## src/rtl/mpu_frame_assembler.sv

```systemverilog
// Packs the first six bytes of each MPU6050 read burst into signed X/Y/Z words.
// Define MPU_FRAME_CAL_EN to build the averaging offset calibration.
module mpu_frame_assembler #(
   parameter int GAP_TIMEOUT = 2000
`ifdef MPU_FRAME_CAL_EN
   ,
   parameter int CAL_LOG2 = 4,
   parameter int CAL_Z = 0
`endif
) (
   input  logic               i_clk,
   input  logic               i_rst_n,
   input  logic [7:0]         i_byte_in,
   input  logic               i_byte_valid,
   input  logic               i_frame_en,
   input  logic               i_cal_start,
   output logic signed [15:0] o_ax,
   output logic signed [15:0] o_ay,
   output logic signed [15:0] o_az,
   output logic               o_frame_valid,
   output logic [15:0]        o_frame_cnt,
   output logic               o_sync_err,
   output logic               o_cal_busy,
   output logic               o_cal_done
);
   localparam int GW = $clog2(GAP_TIMEOUT + 1);

   typedef enum logic [1:0] {S_IDLE, S_COLLECT, S_DRAIN} state_t;

   state_t             r_state, w_next;
   logic               r_valid_d, r_pend;
   logic [GW-1:0]      r_gap;
   logic [2:0]         r_idx, w_pos;
   logic [7:0]         r_buf [6];
   logic               w_edge, w_store, w_last, w_timeout, w_emit, w_show;
   logic signed [15:0] w_rawX, w_rawY, w_rawZ, w_outX, w_outY, w_outZ;

   assign w_edge    = i_byte_valid & ~r_valid_d;
   assign w_timeout = (r_state != S_IDLE) && !w_edge && (r_gap == GW'(GAP_TIMEOUT - 1));
   assign w_store   = i_frame_en && w_edge && (r_state != S_DRAIN);
   assign w_pos     = (r_state == S_IDLE) ? 3'd0 : r_idx;
   assign w_last    = w_store && (w_pos == 3'd5);
   assign w_emit    = r_pend && i_frame_en;
   assign w_rawX    = {r_buf[0], r_buf[1]};
   assign w_rawY    = {r_buf[2], r_buf[3]};
   assign w_rawZ    = {r_buf[4], r_buf[5]};

   always_comb begin
      w_next = r_state;
      if (!i_frame_en) begin
         w_next = S_IDLE;
      end else begin
         case (r_state)
            S_IDLE:    if (w_edge) w_next = S_COLLECT;
            S_COLLECT: begin
               if (w_last) w_next = S_DRAIN;
               else if (w_timeout) w_next = S_IDLE;
            end
            S_DRAIN:   if (w_timeout) w_next = S_IDLE;
            default:   w_next = S_IDLE;
         endcase
      end
   end

   always_ff @(posedge i_clk or negedge i_rst_n) begin
      if (!i_rst_n) r_state <= S_IDLE;
      else          r_state <= w_next;
   end

   // The word is assembled on the 6th byte edge and published one clock later.
   always_ff @(posedge i_clk or negedge i_rst_n) begin
      if (!i_rst_n) begin
         r_valid_d  <= 1'b0;
         r_pend     <= 1'b0;
         r_gap      <= '0;
         r_idx      <= '0;
         o_sync_err <= 1'b0;
         for (int i = 0; i < 6; i++) r_buf[i] <= '0;
      end else begin
         r_valid_d  <= i_byte_valid;
         r_pend     <= w_last;
         o_sync_err <= i_frame_en && (r_state == S_COLLECT) && w_timeout;
         if (w_next == S_IDLE || w_edge) r_gap <= '0;
         else                            r_gap <= r_gap + GW'(1);
         if (w_store) begin
            r_buf[w_pos] <= i_byte_in;
            r_idx        <= w_pos + 3'd1;
         end
      end
   end

`ifdef MPU_FRAME_CAL_EN
   localparam int AW = 16 + CAL_LOG2;

   logic signed [AW-1:0]  r_accX, r_accY, r_accZ, w_sumX, w_sumY, w_sumZ;
   logic signed [15:0]    r_offX, r_offY, r_offZ;
   logic [CAL_LOG2-1:0]   r_calCnt;
   logic                  w_calStart;

   function automatic logic signed [15:0] satSub(input logic signed [15:0] a,
                                                 input logic signed [15:0] b);
      logic signed [16:0] d;
      d = {a[15], a} - {b[15], b};
      if (d[16] != d[15]) return d[16] ? 16'sh8000 : 16'sh7FFF;
      return d[15:0];
   endfunction

   assign w_calStart = i_cal_start && i_frame_en && !o_cal_busy;
   assign w_show     = w_emit && !o_cal_busy;
   assign w_sumX     = r_accX + {{CAL_LOG2{w_rawX[15]}}, w_rawX};
   assign w_sumY     = r_accY + {{CAL_LOG2{w_rawY[15]}}, w_rawY};
   assign w_sumZ     = r_accZ + {{CAL_LOG2{w_rawZ[15]}}, w_rawZ};
   assign w_outX     = satSub(w_rawX, r_offX);
   assign w_outY     = satSub(w_rawY, r_offY);
   assign w_outZ     = (CAL_Z != 0) ? satSub(w_rawZ, r_offZ) : w_rawZ;

   // Frames seen while busy only feed the accumulators; the average becomes the offset.
   always_ff @(posedge i_clk or negedge i_rst_n) begin
      if (!i_rst_n) begin
         r_accX     <= '0;
         r_accY     <= '0;
         r_accZ     <= '0;
         r_offX     <= '0;
         r_offY     <= '0;
         r_offZ     <= '0;
         r_calCnt   <= '0;
         o_cal_busy <= 1'b0;
         o_cal_done <= 1'b0;
      end else begin
         o_cal_done <= 1'b0;
         if (!i_frame_en) begin
            o_cal_busy <= 1'b0;
         end else if (w_calStart) begin
            r_accX     <= '0;
            r_accY     <= '0;
            r_accZ     <= '0;
            r_calCnt   <= '0;
            o_cal_busy <= 1'b1;
         end else if (w_emit && o_cal_busy) begin
            r_accX   <= w_sumX;
            r_accY   <= w_sumY;
            r_accZ   <= w_sumZ;
            r_calCnt <= r_calCnt + CAL_LOG2'(1);
            if (&r_calCnt) begin
               r_offX     <= 16'(w_sumX >>> CAL_LOG2);
               r_offY     <= 16'(w_sumY >>> CAL_LOG2);
               r_offZ     <= 16'(w_sumZ >>> CAL_LOG2);
               o_cal_busy <= 1'b0;
               o_cal_done <= 1'b1;
            end
         end
      end
   end
`else
   logic w_unused;

   assign w_unused   = i_cal_start;
   assign w_show     = w_emit;
   assign w_outX     = w_rawX;
   assign w_outY     = w_rawY;
   assign w_outZ     = w_rawZ;
   assign o_cal_busy = 1'b0;
   assign o_cal_done = 1'b0;
`endif

   // The frame counter advances on every completed frame, shown or not.
   always_ff @(posedge i_clk or negedge i_rst_n) begin
      if (!i_rst_n) begin
         o_ax          <= '0;
         o_ay          <= '0;
         o_az          <= '0;
         o_frame_valid <= 1'b0;
         o_frame_cnt   <= '0;
      end else begin
         o_frame_valid <= w_show;
         if (w_show) begin
            o_ax <= w_outX;
            o_ay <= w_outY;
            o_az <= w_outZ;
         end
         if (w_emit) o_frame_cnt <= o_frame_cnt + 16'd1;
      end
   end
endmodule

```

## config.mk

```make
export PLATFORM = ihp-sg13g2
export DESIGN_NAME = mpu_frame_assembler
export DESIGN_NICKNAME = d
export VERILOG_FILES = /design/src/rtl/mpu_frame_assembler.sv
export SDC_FILE = /design/constraint.sdc
export NUM_CORES = 1
export LEC_CHECK = 0
export ABC_CLOCK_PERIOD_IN_PS = 1200
export BUFFER_PORTS_ARGS = -buffer_cell sg13g2_buf_1
export CAP_MARGIN = 20
export CORE_ASPECT_RATIO = 0.8
export CORE_MARGIN = 20
export CORE_UTILIZATION = 40
export CTS_CLUSTER_DIAMETER = 40
export DETAILED_ROUTE_END_ITERATION = 8
export GPL_ROUTABILITY_DRIVEN = 0
export PLACE_DENSITY = 0.75
export SYNTH_ARGS = -nofsm -noshare
export SYNTH_HDL_FRONTEND = slang
export SYNTH_SLANG_ARGS = --single-unit
```

## constraint.sdc

```tcl
create_clock -name i_clk -period 1.2 [get_ports i_clk]
set_clock_uncertainty 0.05 [all_clocks]
set_input_delay 0.06 -clock i_clk [delete_from_list [all_inputs] [get_ports i_clk]]
set_output_delay 0.06 -clock i_clk [all_outputs]
set_load 0.01 [all_outputs]
```

==> out/qor.yml, run 1 <==
outcome:
  outcome: "finished with violations"
  violations: "max-fanout violations"
die:
  dieArea_um2: 38100
  die_w_um: 213
  io_pins: 81
  floorplan.core_area_um2: 22900
  n_tap_cell: 0
  rows: 35
  die_h_um: 179
  start_util_pct: 42.0
timing:
  rsz0062_at_grt: "false"
  timing.final.crit_share_pct: 93.9
  relSlewSlack_pct: 89.2
  drv_fanout: 1
  finalMaxSlewViolations: 0
  fin_crit_ns: 1.13
  clock.fmax_mhz: 887
  worstMarginPinSlew_ns: 0.271
  hold_violations: 0
  finalSetupTns_ns: 0
  finalSetupViolCount: 0
yosys:
  synth_comb_area_leader: "multiplexers"
  yosys.area_share.simple_pct: 7.85
  synth-xor-area-share_pct: 4.08
  syn_avg_cell_area_um2: 26.5
  yosysUniqueCellTypes: 29
  synth_compound_area_share_pct: 0.850
  synth-seq-area-share_pct: 67.3
  synth_cells: 363
  synth_area_um2: 9610
  yosys_warnings: 1
  synthFlopType: "dfrbpq_1"
  ys_seq_elements: 132
  synth.mux.area_fraction_pct: 18.3
grt:
  grt_start_max_net_pins: 17
  grt.busiest_layer: "Metal2"
  grt_util_metal4_pct: 0.0594
  grt_pass1_wl_um: 25900
  grt_pass1_vias: 3675
  grt_usage_pct: 6.09
  grt_overflow_total: 0
  metal2_usage_pct: 15.0
  grt_antenna_before_repair: 0
  grt_use_metal3_pct: 9.89
critical_path:
  path_class: "reg -> reg"
  r2r_cells: 4
  timing.rr.end: "r_buf[6]$_DFFE_PN0P_"
  critPathLaunchType: "flip-flop"
  r2r_slack_ns: 0.07
  reg2reg_from: "r_idx[0]$_DFFE_PN0P_"
  required_ns: 1.40
  arrival_ns: 1.33
  crit_path_end_kind: "flip-flop"
  cp_max_fo: 8
pwr:
  vdd_drop_max_mv: 15.5
  powerDensity_nw_per_um2: 1030
  p_leak_nw: 761
  clkPwrFrac_pct: 43.4
  switchingPower_mw: 1.98
  p_int_mw: 10.8
  p_sw_share_pct: 15.5
  combPwrFrac_pct: 4.2
  power_frac_seq_pct: 52.4
cells_and_area:
  num-fill-cells: 1143
  multiInputGateArea_um2: 3000
  final_nets: 564
  seqCellArea_um2: 6470
  n_antenna_cell: 0
  postLayoutCellArea_um2: 12400
  syn_to_final_growth_pct: 28.7
  layout_common_cells: "dfrbpq_1 (131), buf_1 (114), mux2_1 (97)"
  drive_gt1_share_pct: 15.0
  layoutNonFillerInstCount: 553
  layout_commonest_cell: "dfrbpq_1"
route:
  postRouteAntennaNets: 0
  vias: 3315
  wl_um: 16800
  viasPerCell: 5.99
  firstDrtPassIters: 4
  drt_iter0_drc: 128
  post_drt_wl_per_cell_um: 30.4
  post-route-drc-count: 0
flow_run:
  drv_cap: 0
clocking:
  clock-sinks: 132
  cts_tree: "done"
  clk_pin_slew_ns: 0.02
  cts_buffers: 49
  clkLatencyLatePin_ns: 0.37
  htreeDepth: 5
  clk_path_buf_depth: 3
  root_buffer: "buf_8"
placement:
  hpwl_um: 12300
  placed_area_um2: 10600
  placed_cells: 489
  placement.io_buffers: 77
hold_path:
  min_path_type: "in -> async"
## flip-flops by register name, summed over array words and instances (netlist names)
name           cells
r_state            2
r_buf             48
o_frame_cnt       16
r_pend             1
o_sync_err         1
r_valid_d          1
o_ax              16
r_idx              3
o_az              16
r_gap             11
o_frame_valid      1
o_ay              16
## per-stage QoR
stage / total power, mW / setup WS (ns) / utilization, % / hold WS [ns]
3_3_place_gp: 7.22 / 0.0858 / 46.5 / 0.142
6_report: 12.8 / 0.0732 / 54.1 / 0.0286
5_1_grt: 13.1 / 0.00450 / 54.1 / 0.0389
4_1_cts: 12.8 / 0.0399 / 53.9 / 0.0476
2_1_floorplan: 6.99 / 0.0345 / - / 0.0422
3_5_place_dp: 7.26 / 0.0531 / 46.5 / 0.151
## cell usage after synthesis (all sizes together) (2+ instances only)
library cell / count / area share, %
dfrbpq: 132 / 67
mux2: 97 / 18
xnor2: 18 / 2.7
nor2: 17 / 1.3
nand2: 13 / 1.0
buf: 12 / 1.1
nand4: 10 / 1.1
nor3: 9 / 1.2
xor2: 9 / 1.4
inv: 7 / 0.40
nand3: 7 / 0.66
o21ai: 6 / 0.57
nand2b: 4 / 0.38
nor4: 4 / 0.45
and3: 3 / 0.40
or2: 3 / 0.28
and2: 2 / 0.19
nor2b: 2 / 0.19
or4: 2 / 0.30
## worst max-delay path, cell delays in order, from the launching register on
cell      delay, ns
dfrbpq_1       0.23
nand2b_1       0.13
nor4_1         0.18
buf_2          0.22
mux2_1         0.20
## timing repair
item                       CTS  global route
setup endpoints to repair    0            25
resized for setup            0             5
hold buffers                10             0
setup buffers                0             1
hold endpoints to repair    51             0
## per-layer routing
layer	up-vias	share of wire (%)	routed length [µm]
Metal1	1755	-	-
Metal2	1524	53	8870
Metal3	36	46	7760
Metal4	0	1.2	194
Metal5	-	0	0
## cells by family (layout without fill, tap and decap cells)
family                    after synthesis  after routing
and+or+nand+nor                        79             79
DFF                                   132            132
AOI/OAI and AO/OA                       8              8
muxes                                  97             97
other                                   1              2
buffers and inverters                  19            208
xor gates and xnor gates               27             27
## power groups by stage
stage / registers (mW) / clock network (mW) / logic (mW)
after detailed placement: 6.74 / 0 / 0.523
after global routing: 6.72 / 5.81 / 0.589
after global placement: 6.72 / 0 / 0.504
after CTS: 6.69 / 5.59 / 0.544
after floorplan: 6.71 / 0 / 0.280
final: 6.69 / 5.53 / 0.537
## layout make-up
type,count,share of cell area (%)
clock buffer,49,12.2
clock inverter,4,0.176
inverter,7,0.308
multi-input combinational,211,24.3
sequential,132,52.3
tie,2,0.117
timing repair buffer,148,10.6
## worst max-delay path by stage
stage	from	endpoint	cells past startpoint
after floorplan	o_frame_cnt[0]$_DFFE_PN0P_	o_frame_cnt[15]$_DFFE_PN0P_	4
after global placement	r_gap[8]$_DFF_PN0_	r_gap[3]$_DFF_PN0_	5
after detailed placement	r_state[0]$_DFF_PN0_	r_buf[37]$_DFFE_PN0P_	5
after CTS	o_frame_cnt[5]$_DFFE_PN0P_	o_frame_cnt[8]$_DFFE_PN0P_	5
after global routing	o_frame_cnt[5]$_DFFE_PN0P_	o_frame_cnt[8]$_DFFE_PN0P_	6
final	r_idx[0]$_DFFE_PN0P_	r_buf[6]$_DFFE_PN0P_	4
Power figures use the tool's default switching activity.
==> run 2, diff against run 1 <==
--- a/config.mk
+++ b/config.mk
@@ -5,7 +5,7 @@
 export SDC_FILE = /design/constraint.sdc
 export NUM_CORES = 1
 export LEC_CHECK = 0
-export ABC_CLOCK_PERIOD_IN_PS = 1200
+export ABC_CLOCK_PERIOD_IN_PS = 1400
 export BUFFER_PORTS_ARGS = -buffer_cell sg13g2_buf_1
 export CAP_MARGIN = 20
 export CORE_ASPECT_RATIO = 0.8
@@ -14,7 +14,7 @@
 export CTS_CLUSTER_DIAMETER = 40
 export DETAILED_ROUTE_END_ITERATION = 8
 export GPL_ROUTABILITY_DRIVEN = 0
-export PLACE_DENSITY = 0.75
+export PLACE_DENSITY = 0.73
 export SYNTH_ARGS = -nofsm -noshare
 export SYNTH_HDL_FRONTEND = slang
 export SYNTH_SLANG_ARGS = --single-unit
==> constraint.sdc (replaced) <==
create_clock -name i_clk -period 1.4 [get_ports i_clk]
set_clock_uncertainty 0.05 [all_clocks]
set_input_delay 0.07 -clock i_clk [delete_from_list [all_inputs] [get_ports i_clk]]
set_output_delay 0.07 -clock i_clk [all_outputs]
set_load 0.01 [all_outputs]
==> out/qor.yml, run 2 (same netlist as run 1, synthesis figures left out) <==
pwr:
  p_leak_nw: 772
  powerDensity_nw_per_um2: 900
  vdd_drop_max_mv: 6.42
clocking:
  cts_buffers: 49
  root_buffer: "buf_8"
  post-cts-setup-buffers: 0
  clock-sinks: 132
  clkLatencyLatePin_ns: 0.37
  clk_pin_slew_ns: 0.02
  htreeDepth: 5
  clk_path_buf_depth: 3
  cts_tree: "done"
critical_path:
  path_class: "reg -> reg"
  crit_path_end_kind: "flip-flop"
  r2r_slack_ns: 0.17
  critPathLaunchType: "flip-flop"
  arrival_ns: 1.42
  r2r_cells: 4
  timing.rr.end: "r_buf[6]$_DFFE_PN0P_"
  required_ns: 1.59
  reg2reg_from: "r_idx[2]$_DFFE_PN0P_"
  cp_max_fo: 8
timing:
  hold_violations: 0
  drv_fanout: 1
  worstMarginPinSlew_ns: 0.304
  fin_crit_ns: 1.23
  finalMaxSlewViolations: 0
  rsz0062_at_grt: "false"
  clock.fmax_mhz: 810
  timing.final.crit_share_pct: 88.2
  finalSetupTns_ns: 0
  relSlewSlack_pct: 87.9
  finalSetupViolCount: 0
die:
  start_util_pct: 42.0
  rows: 35
  floorplan.core_area_um2: 22900
  io_pins: 81
  die_h_um: 179
  dieArea_um2: 38100
  n_tap_cell: 0
  die_w_um: 213
hold_path:
  holdPathEnd: "r_valid_d$_DFF_PN0_"
  min_path_type: "in -> reg"
  hp-start: "i_byte_valid"
  whs_path_depth: 2
cells_and_area:
  syn_to_final_growth_pct: 26.4
  layoutNonFillerInstCount: 533
  num-fill-cells: 1148
  n_antenna_cell: 0
  final_nets: 544
  top_register: "r_buf"
  drive_gt1_share_pct: 12.6
  layout_commonest_cell: "dfrbpq_1"
  largest_reg_flops: 48
  seqCellArea_um2: 6470
  layout_common_cells: "dfrbpq_1 (132), buf_1 (105), mux2_1 (97)"
  multiInputGateArea_um2: 2990
outcome:
  outcome: "finished with violations"
  violations: "max-fanout violations"
grt:
  grt_pass1_vias: 3580
  grt_usage_pct: 6.22
  grt_antenna_before_repair: 0
  grt_pass1_wl_um: 26300
  grt_overflow_total: 0
  grt_start_max_net_pins: 17
route:
  drt_iter0_drc: 137
  vias: 3270
  post-route-drc-count: 0
  viasPerCell: 6.14
  postRouteAntennaNets: 0
  firstDrtPassIters: 4
  wl_um: 17100
  post_drt_wl_per_cell_um: 32.0
placement:
  placement.io_buffers: 77
  hpwl_um: 12200
  placed_cells: 469
flow_run:
  drv_cap: 0
[run 2: area by class of cell]
| type | instances | share of cell area (%) |
|---|---|---|
| Sequential cell | 132 | 53.2 |
| Clock buffer | 49 | 12.4 |
| Multi-Input combinational cell | 211 | 24.6 |
| Tie cell | 2 | 0.119 |
| Clock inverter | 4 | 0.179 |
| Inverter | 7 | 0.314 |
| Timing Repair Buffer | 128 | 9.17 |
[run 2: where the power goes]
group	switching [mW]	total [mW]	internal, mW
registers	0.151	5.75	5.60
logic	0.192	0.433	0.241
clock network	1.36	4.75	3.39
[run 2: how the worst max path moves through the flow]
stage | startpoint | endpoint | slack (ns) | cells past startpoint
3_5_place_dp | o_frame_cnt[4]$_DFFE_PN0P_ | o_frame_cnt[15]$_DFFE_PN0P_ | 0.15 | 4
3_3_place_gp | r_idx[2]$_DFFE_PN0P_ | r_buf[7]$_DFFE_PN0P_ | 0.19 | 4
6_report | r_idx[2]$_DFFE_PN0P_ | r_buf[6]$_DFFE_PN0P_ | 0.17 | 4
5_1_grt | o_frame_cnt[2]$_DFFE_PN0P_ | o_frame_cnt[15]$_DFFE_PN0P_ | 0.03 | 4
2_1_floorplan | o_frame_cnt[0]$_DFFE_PN0P_ | o_frame_cnt[15]$_DFFE_PN0P_ | 0.23 | 4
4_1_cts | o_frame_cnt[4]$_DFFE_PN0P_ | o_frame_cnt[15]$_DFFE_PN0P_ | 0.14 | 4
[run 2: repair_timing]
item / CTS / global route
hold endpoints to repair: 53 / 0
hold buffers: 11 / 0
resized for setup: 0 / 0
[run 2: through the flow]
stage          power (mW)  setup WS, ns  area [µm²]  hold slack (ns)  util [%]
2_1_floorplan        5.99         0.235        9620           0.0522         -
3_3_place_gp         6.18         0.192       10400            0.145      45.7
3_5_place_dp         6.20         0.151       10400            0.148      45.7
4_1_cts              11.0         0.145       12100            0.172      53.1
5_1_grt              11.2        0.0303       12100            0.184      53.1
6_report             10.9         0.166       12100            0.173      53.1
[run 2: per-layer routing]
metal / GRT usage [%] / up-vias / routed length [µm]
Metal1: - / 1720 / -
Metal2: 15.2 / 1516 / 8860
Metal3: 10.2 / 34 / 7930
Metal4: 0.131 / 0 / 275
Metal5: 0 / - / 0
[run 2: worst max-delay path, stage by stage, from the launching register on]
cell,delay (ns)
dfrbpq_1,0.26
inv_1,0.11
nor4_1,0.20
buf_1,0.28
mux2_1,0.22
==> run 3, diff against run 2 <==
--- a/config.mk
+++ b/config.mk
@@ -8,13 +8,16 @@
 export ABC_CLOCK_PERIOD_IN_PS = 1400
 export BUFFER_PORTS_ARGS = -buffer_cell sg13g2_buf_1
 export CAP_MARGIN = 20
+export CELL_PAD_IN_SITES_DETAIL_PLACEMENT = 1
+export CELL_PAD_IN_SITES_GLOBAL_PLACEMENT = 1
 export CORE_ASPECT_RATIO = 0.8
 export CORE_MARGIN = 20
 export CORE_UTILIZATION = 40
 export CTS_CLUSTER_DIAMETER = 40
+export CTS_CLUSTER_SIZE = 4
 export DETAILED_ROUTE_END_ITERATION = 8
 export GPL_ROUTABILITY_DRIVEN = 0
-export PLACE_DENSITY = 0.73
+export PLACE_DENSITY = 0.82
 export SYNTH_ARGS = -nofsm -noshare
 export SYNTH_HDL_FRONTEND = slang
 export SYNTH_SLANG_ARGS = --single-unit
==> out/qor.yml, run 3 (same netlist as run 1, synthesis figures left out) <==
outcome:
  outcome: "finished with violations"
  violations: "max-fanout violations"
timing:
  timing.final.crit_share_pct: 91.7
  hold_violations: 0
  worstMarginPinSlew_ns: 0.397
  fin_ws_ns: 0.116
  finalSetupViolCount: 0
  fin_crit_ns: 1.28
  finalSetupTns_ns: 0
  clock.fmax_mhz: 779
  drv_fanout: 1
  whs_ns: 0.152
  finalMaxSlewViolations: 0
  relSlewSlack_pct: 84.2
  rsz0062_at_grt: "false"
grt:
  grt_overflow_total: 0
  grt_start_max_net_pins: 17
  grt_pass1_vias: 3856
  grt_antenna_before_repair: 0
  grt_pass1_wl_um: 30000
  grt_usage_pct: 7.08
critical_path:
  cp_max_fo: 8
  arrival_ns: 1.49
  required_ns: 1.60
  slowest_delay_ns: 0.35
  crit_chain: "nand2b_1, nor4_1, buf_8, mux2_1"
  critPathLaunchType: "flip-flop"
  reg2reg_from: "r_idx[0]$_DFFE_PN0P_"
  path_class: "reg -> reg"
  cp_num_buf_inv: 1
  slowest_stage: "nor4_1"
  crit_path_start: "r_idx[0]$_DFFE_PN0P_"
  crit_family: "simple AND/OR/NAND/NOR gates"
  crit_path_end_kind: "flip-flop"
placement:
  hpwl_um: 13400
  placed_area_um2: 10500
  placement.io_buffers: 77
  placed_cells: 477
  place_ws_ns: 0.139
die:
  rows: 35
  dieArea_um2: 38100
  start_util_pct: 42.0
  die_w_um: 213
  n_tap_cell: 0
  floorplan.core_area_um2: 22900
  io_pins: 81
  die_h_um: 179
route:
  firstDrtPassIters: 4
  post-route-drc-count: 0
  viasPerCell: 6.33
  vias: 3445
  drt_iter0_drc: 134
  postRouteAntennaNets: 0
  post_drt_wl_per_cell_um: 35.5
  wl_um: 19300
clocking:
  clk_pin_slew_ns: 0.03
  cts_buffers: 49
  htreeDepth: 5
  clock-sinks: 132
  clk_path_buf_depth: 3
  ctsResizeCount: 0
  clkLatencyLatePin_ns: 0.37
  root_buffer: "buf_8"
  cts_tree: "done"
pwr:
  vdd_drop_max_mv: 6.16
  p_leak_nw: 713
  powerDensity_nw_per_um2: 896
cells_and_area:
  final_nets: 555
  largest_reg_flops: 48
  layoutNonFillerInstCount: 544
  num-fill-cells: 1330
  top_register: "r_buf"
  postLayoutCellArea_um2: 12300
  syn_to_final_growth_pct: 27.6
  n_antenna_cell: 0
  layout_commonest_cell: "dfrbpq_1"
  layout_common_cells: "dfrbpq_1 (132), buf_1 (114), mux2_1 (97)"
  drive_gt1_share_pct: 12.7
flow_run:
  drv_cap: 0
hold_path:
  hp-start: "i_byte_valid"
  min_path_type: "in -> reg"
[run 3: path summary, 6_finish.rpt]
| check | end | slack [ns] | depth (start not counted) |
|---|---|---|---|
| min | r_valid_d$_DFF_PN0_ | 0.15 | 2 |
| min in group asynchronous | o_az[8]$_DFFE_PN0P_ | 0.33 | 3 |
| min reg2reg | o_frame_cnt[10]$_DFFE_PN0P_ | 0.24 | 1 |
| max | r_buf[1]$_DFFE_PN0P_ | 0.12 | 4 |
| max in group asynchronous | o_frame_cnt[3]$_DFFE_PN0P_ | 0.49 | 5 |
| max reg2reg | r_buf[1]$_DFFE_PN0P_ | 0.12 | 4 |
[run 3: power by group]
| group | switching (mW) | internal (mW) |
|---|---|---|
| sequential | 0.155 | 5.60 |
| clock | 1.38 | 3.39 |
| combinational | 0.218 | 0.242 |
| total | 1.75 | 9.23 |
[run 3: worst reg2reg max path, stage by stage, from the launching register on]
cell,delay [ns]
dfrbpq_1,0.25
nand2b_1,0.17
nor4_1,0.35
buf_8,0.19
mux2_1,0.17
[run 3: through the flow]
step,power (mW),util (%)
6_report,11.0,53.6
5_1_grt,11.3,53.6
4_1_cts,11.0,53.5
3_5_place_dp,6.22,46.1
3_3_place_gp,6.18,46.1
2_1_floorplan,5.99,-
[run 3: per-layer routing]
metal / track usage [%] / up-vias / routed length, µm
Metal5: 0 / - / 0
Metal1: - / 1747 / -
Metal4: 0.142 / 0 / 233
Metal3: 9.78 / 33 / 7520
Metal2: 19.6 / 1665 / 11600
[run 3: what timing repair did]
action / 4_1_cts / 5_1_grt
hold endpoints to repair: 54 / 0
endpoints found under the setup margin: 0 / 1
hold buffers: 11 / 0
setup buffers: 0 / 3
[run 3: area by class of cell]
type / count / area (µm²) / share of cell area, %
multi-input cells: 211 / 2990 / 24.4
inverters: 7 / 38.1 / 0.311
tie cells: 2 / 14.5 / 0.118
repair buffers: 139 / 1230 / 10.0
clock buffers: 49 / 1500 / 12.3
flip-flops and latches: 132 / 6470 / 52.7
clock inverters: 4 / 21.8 / 0.178
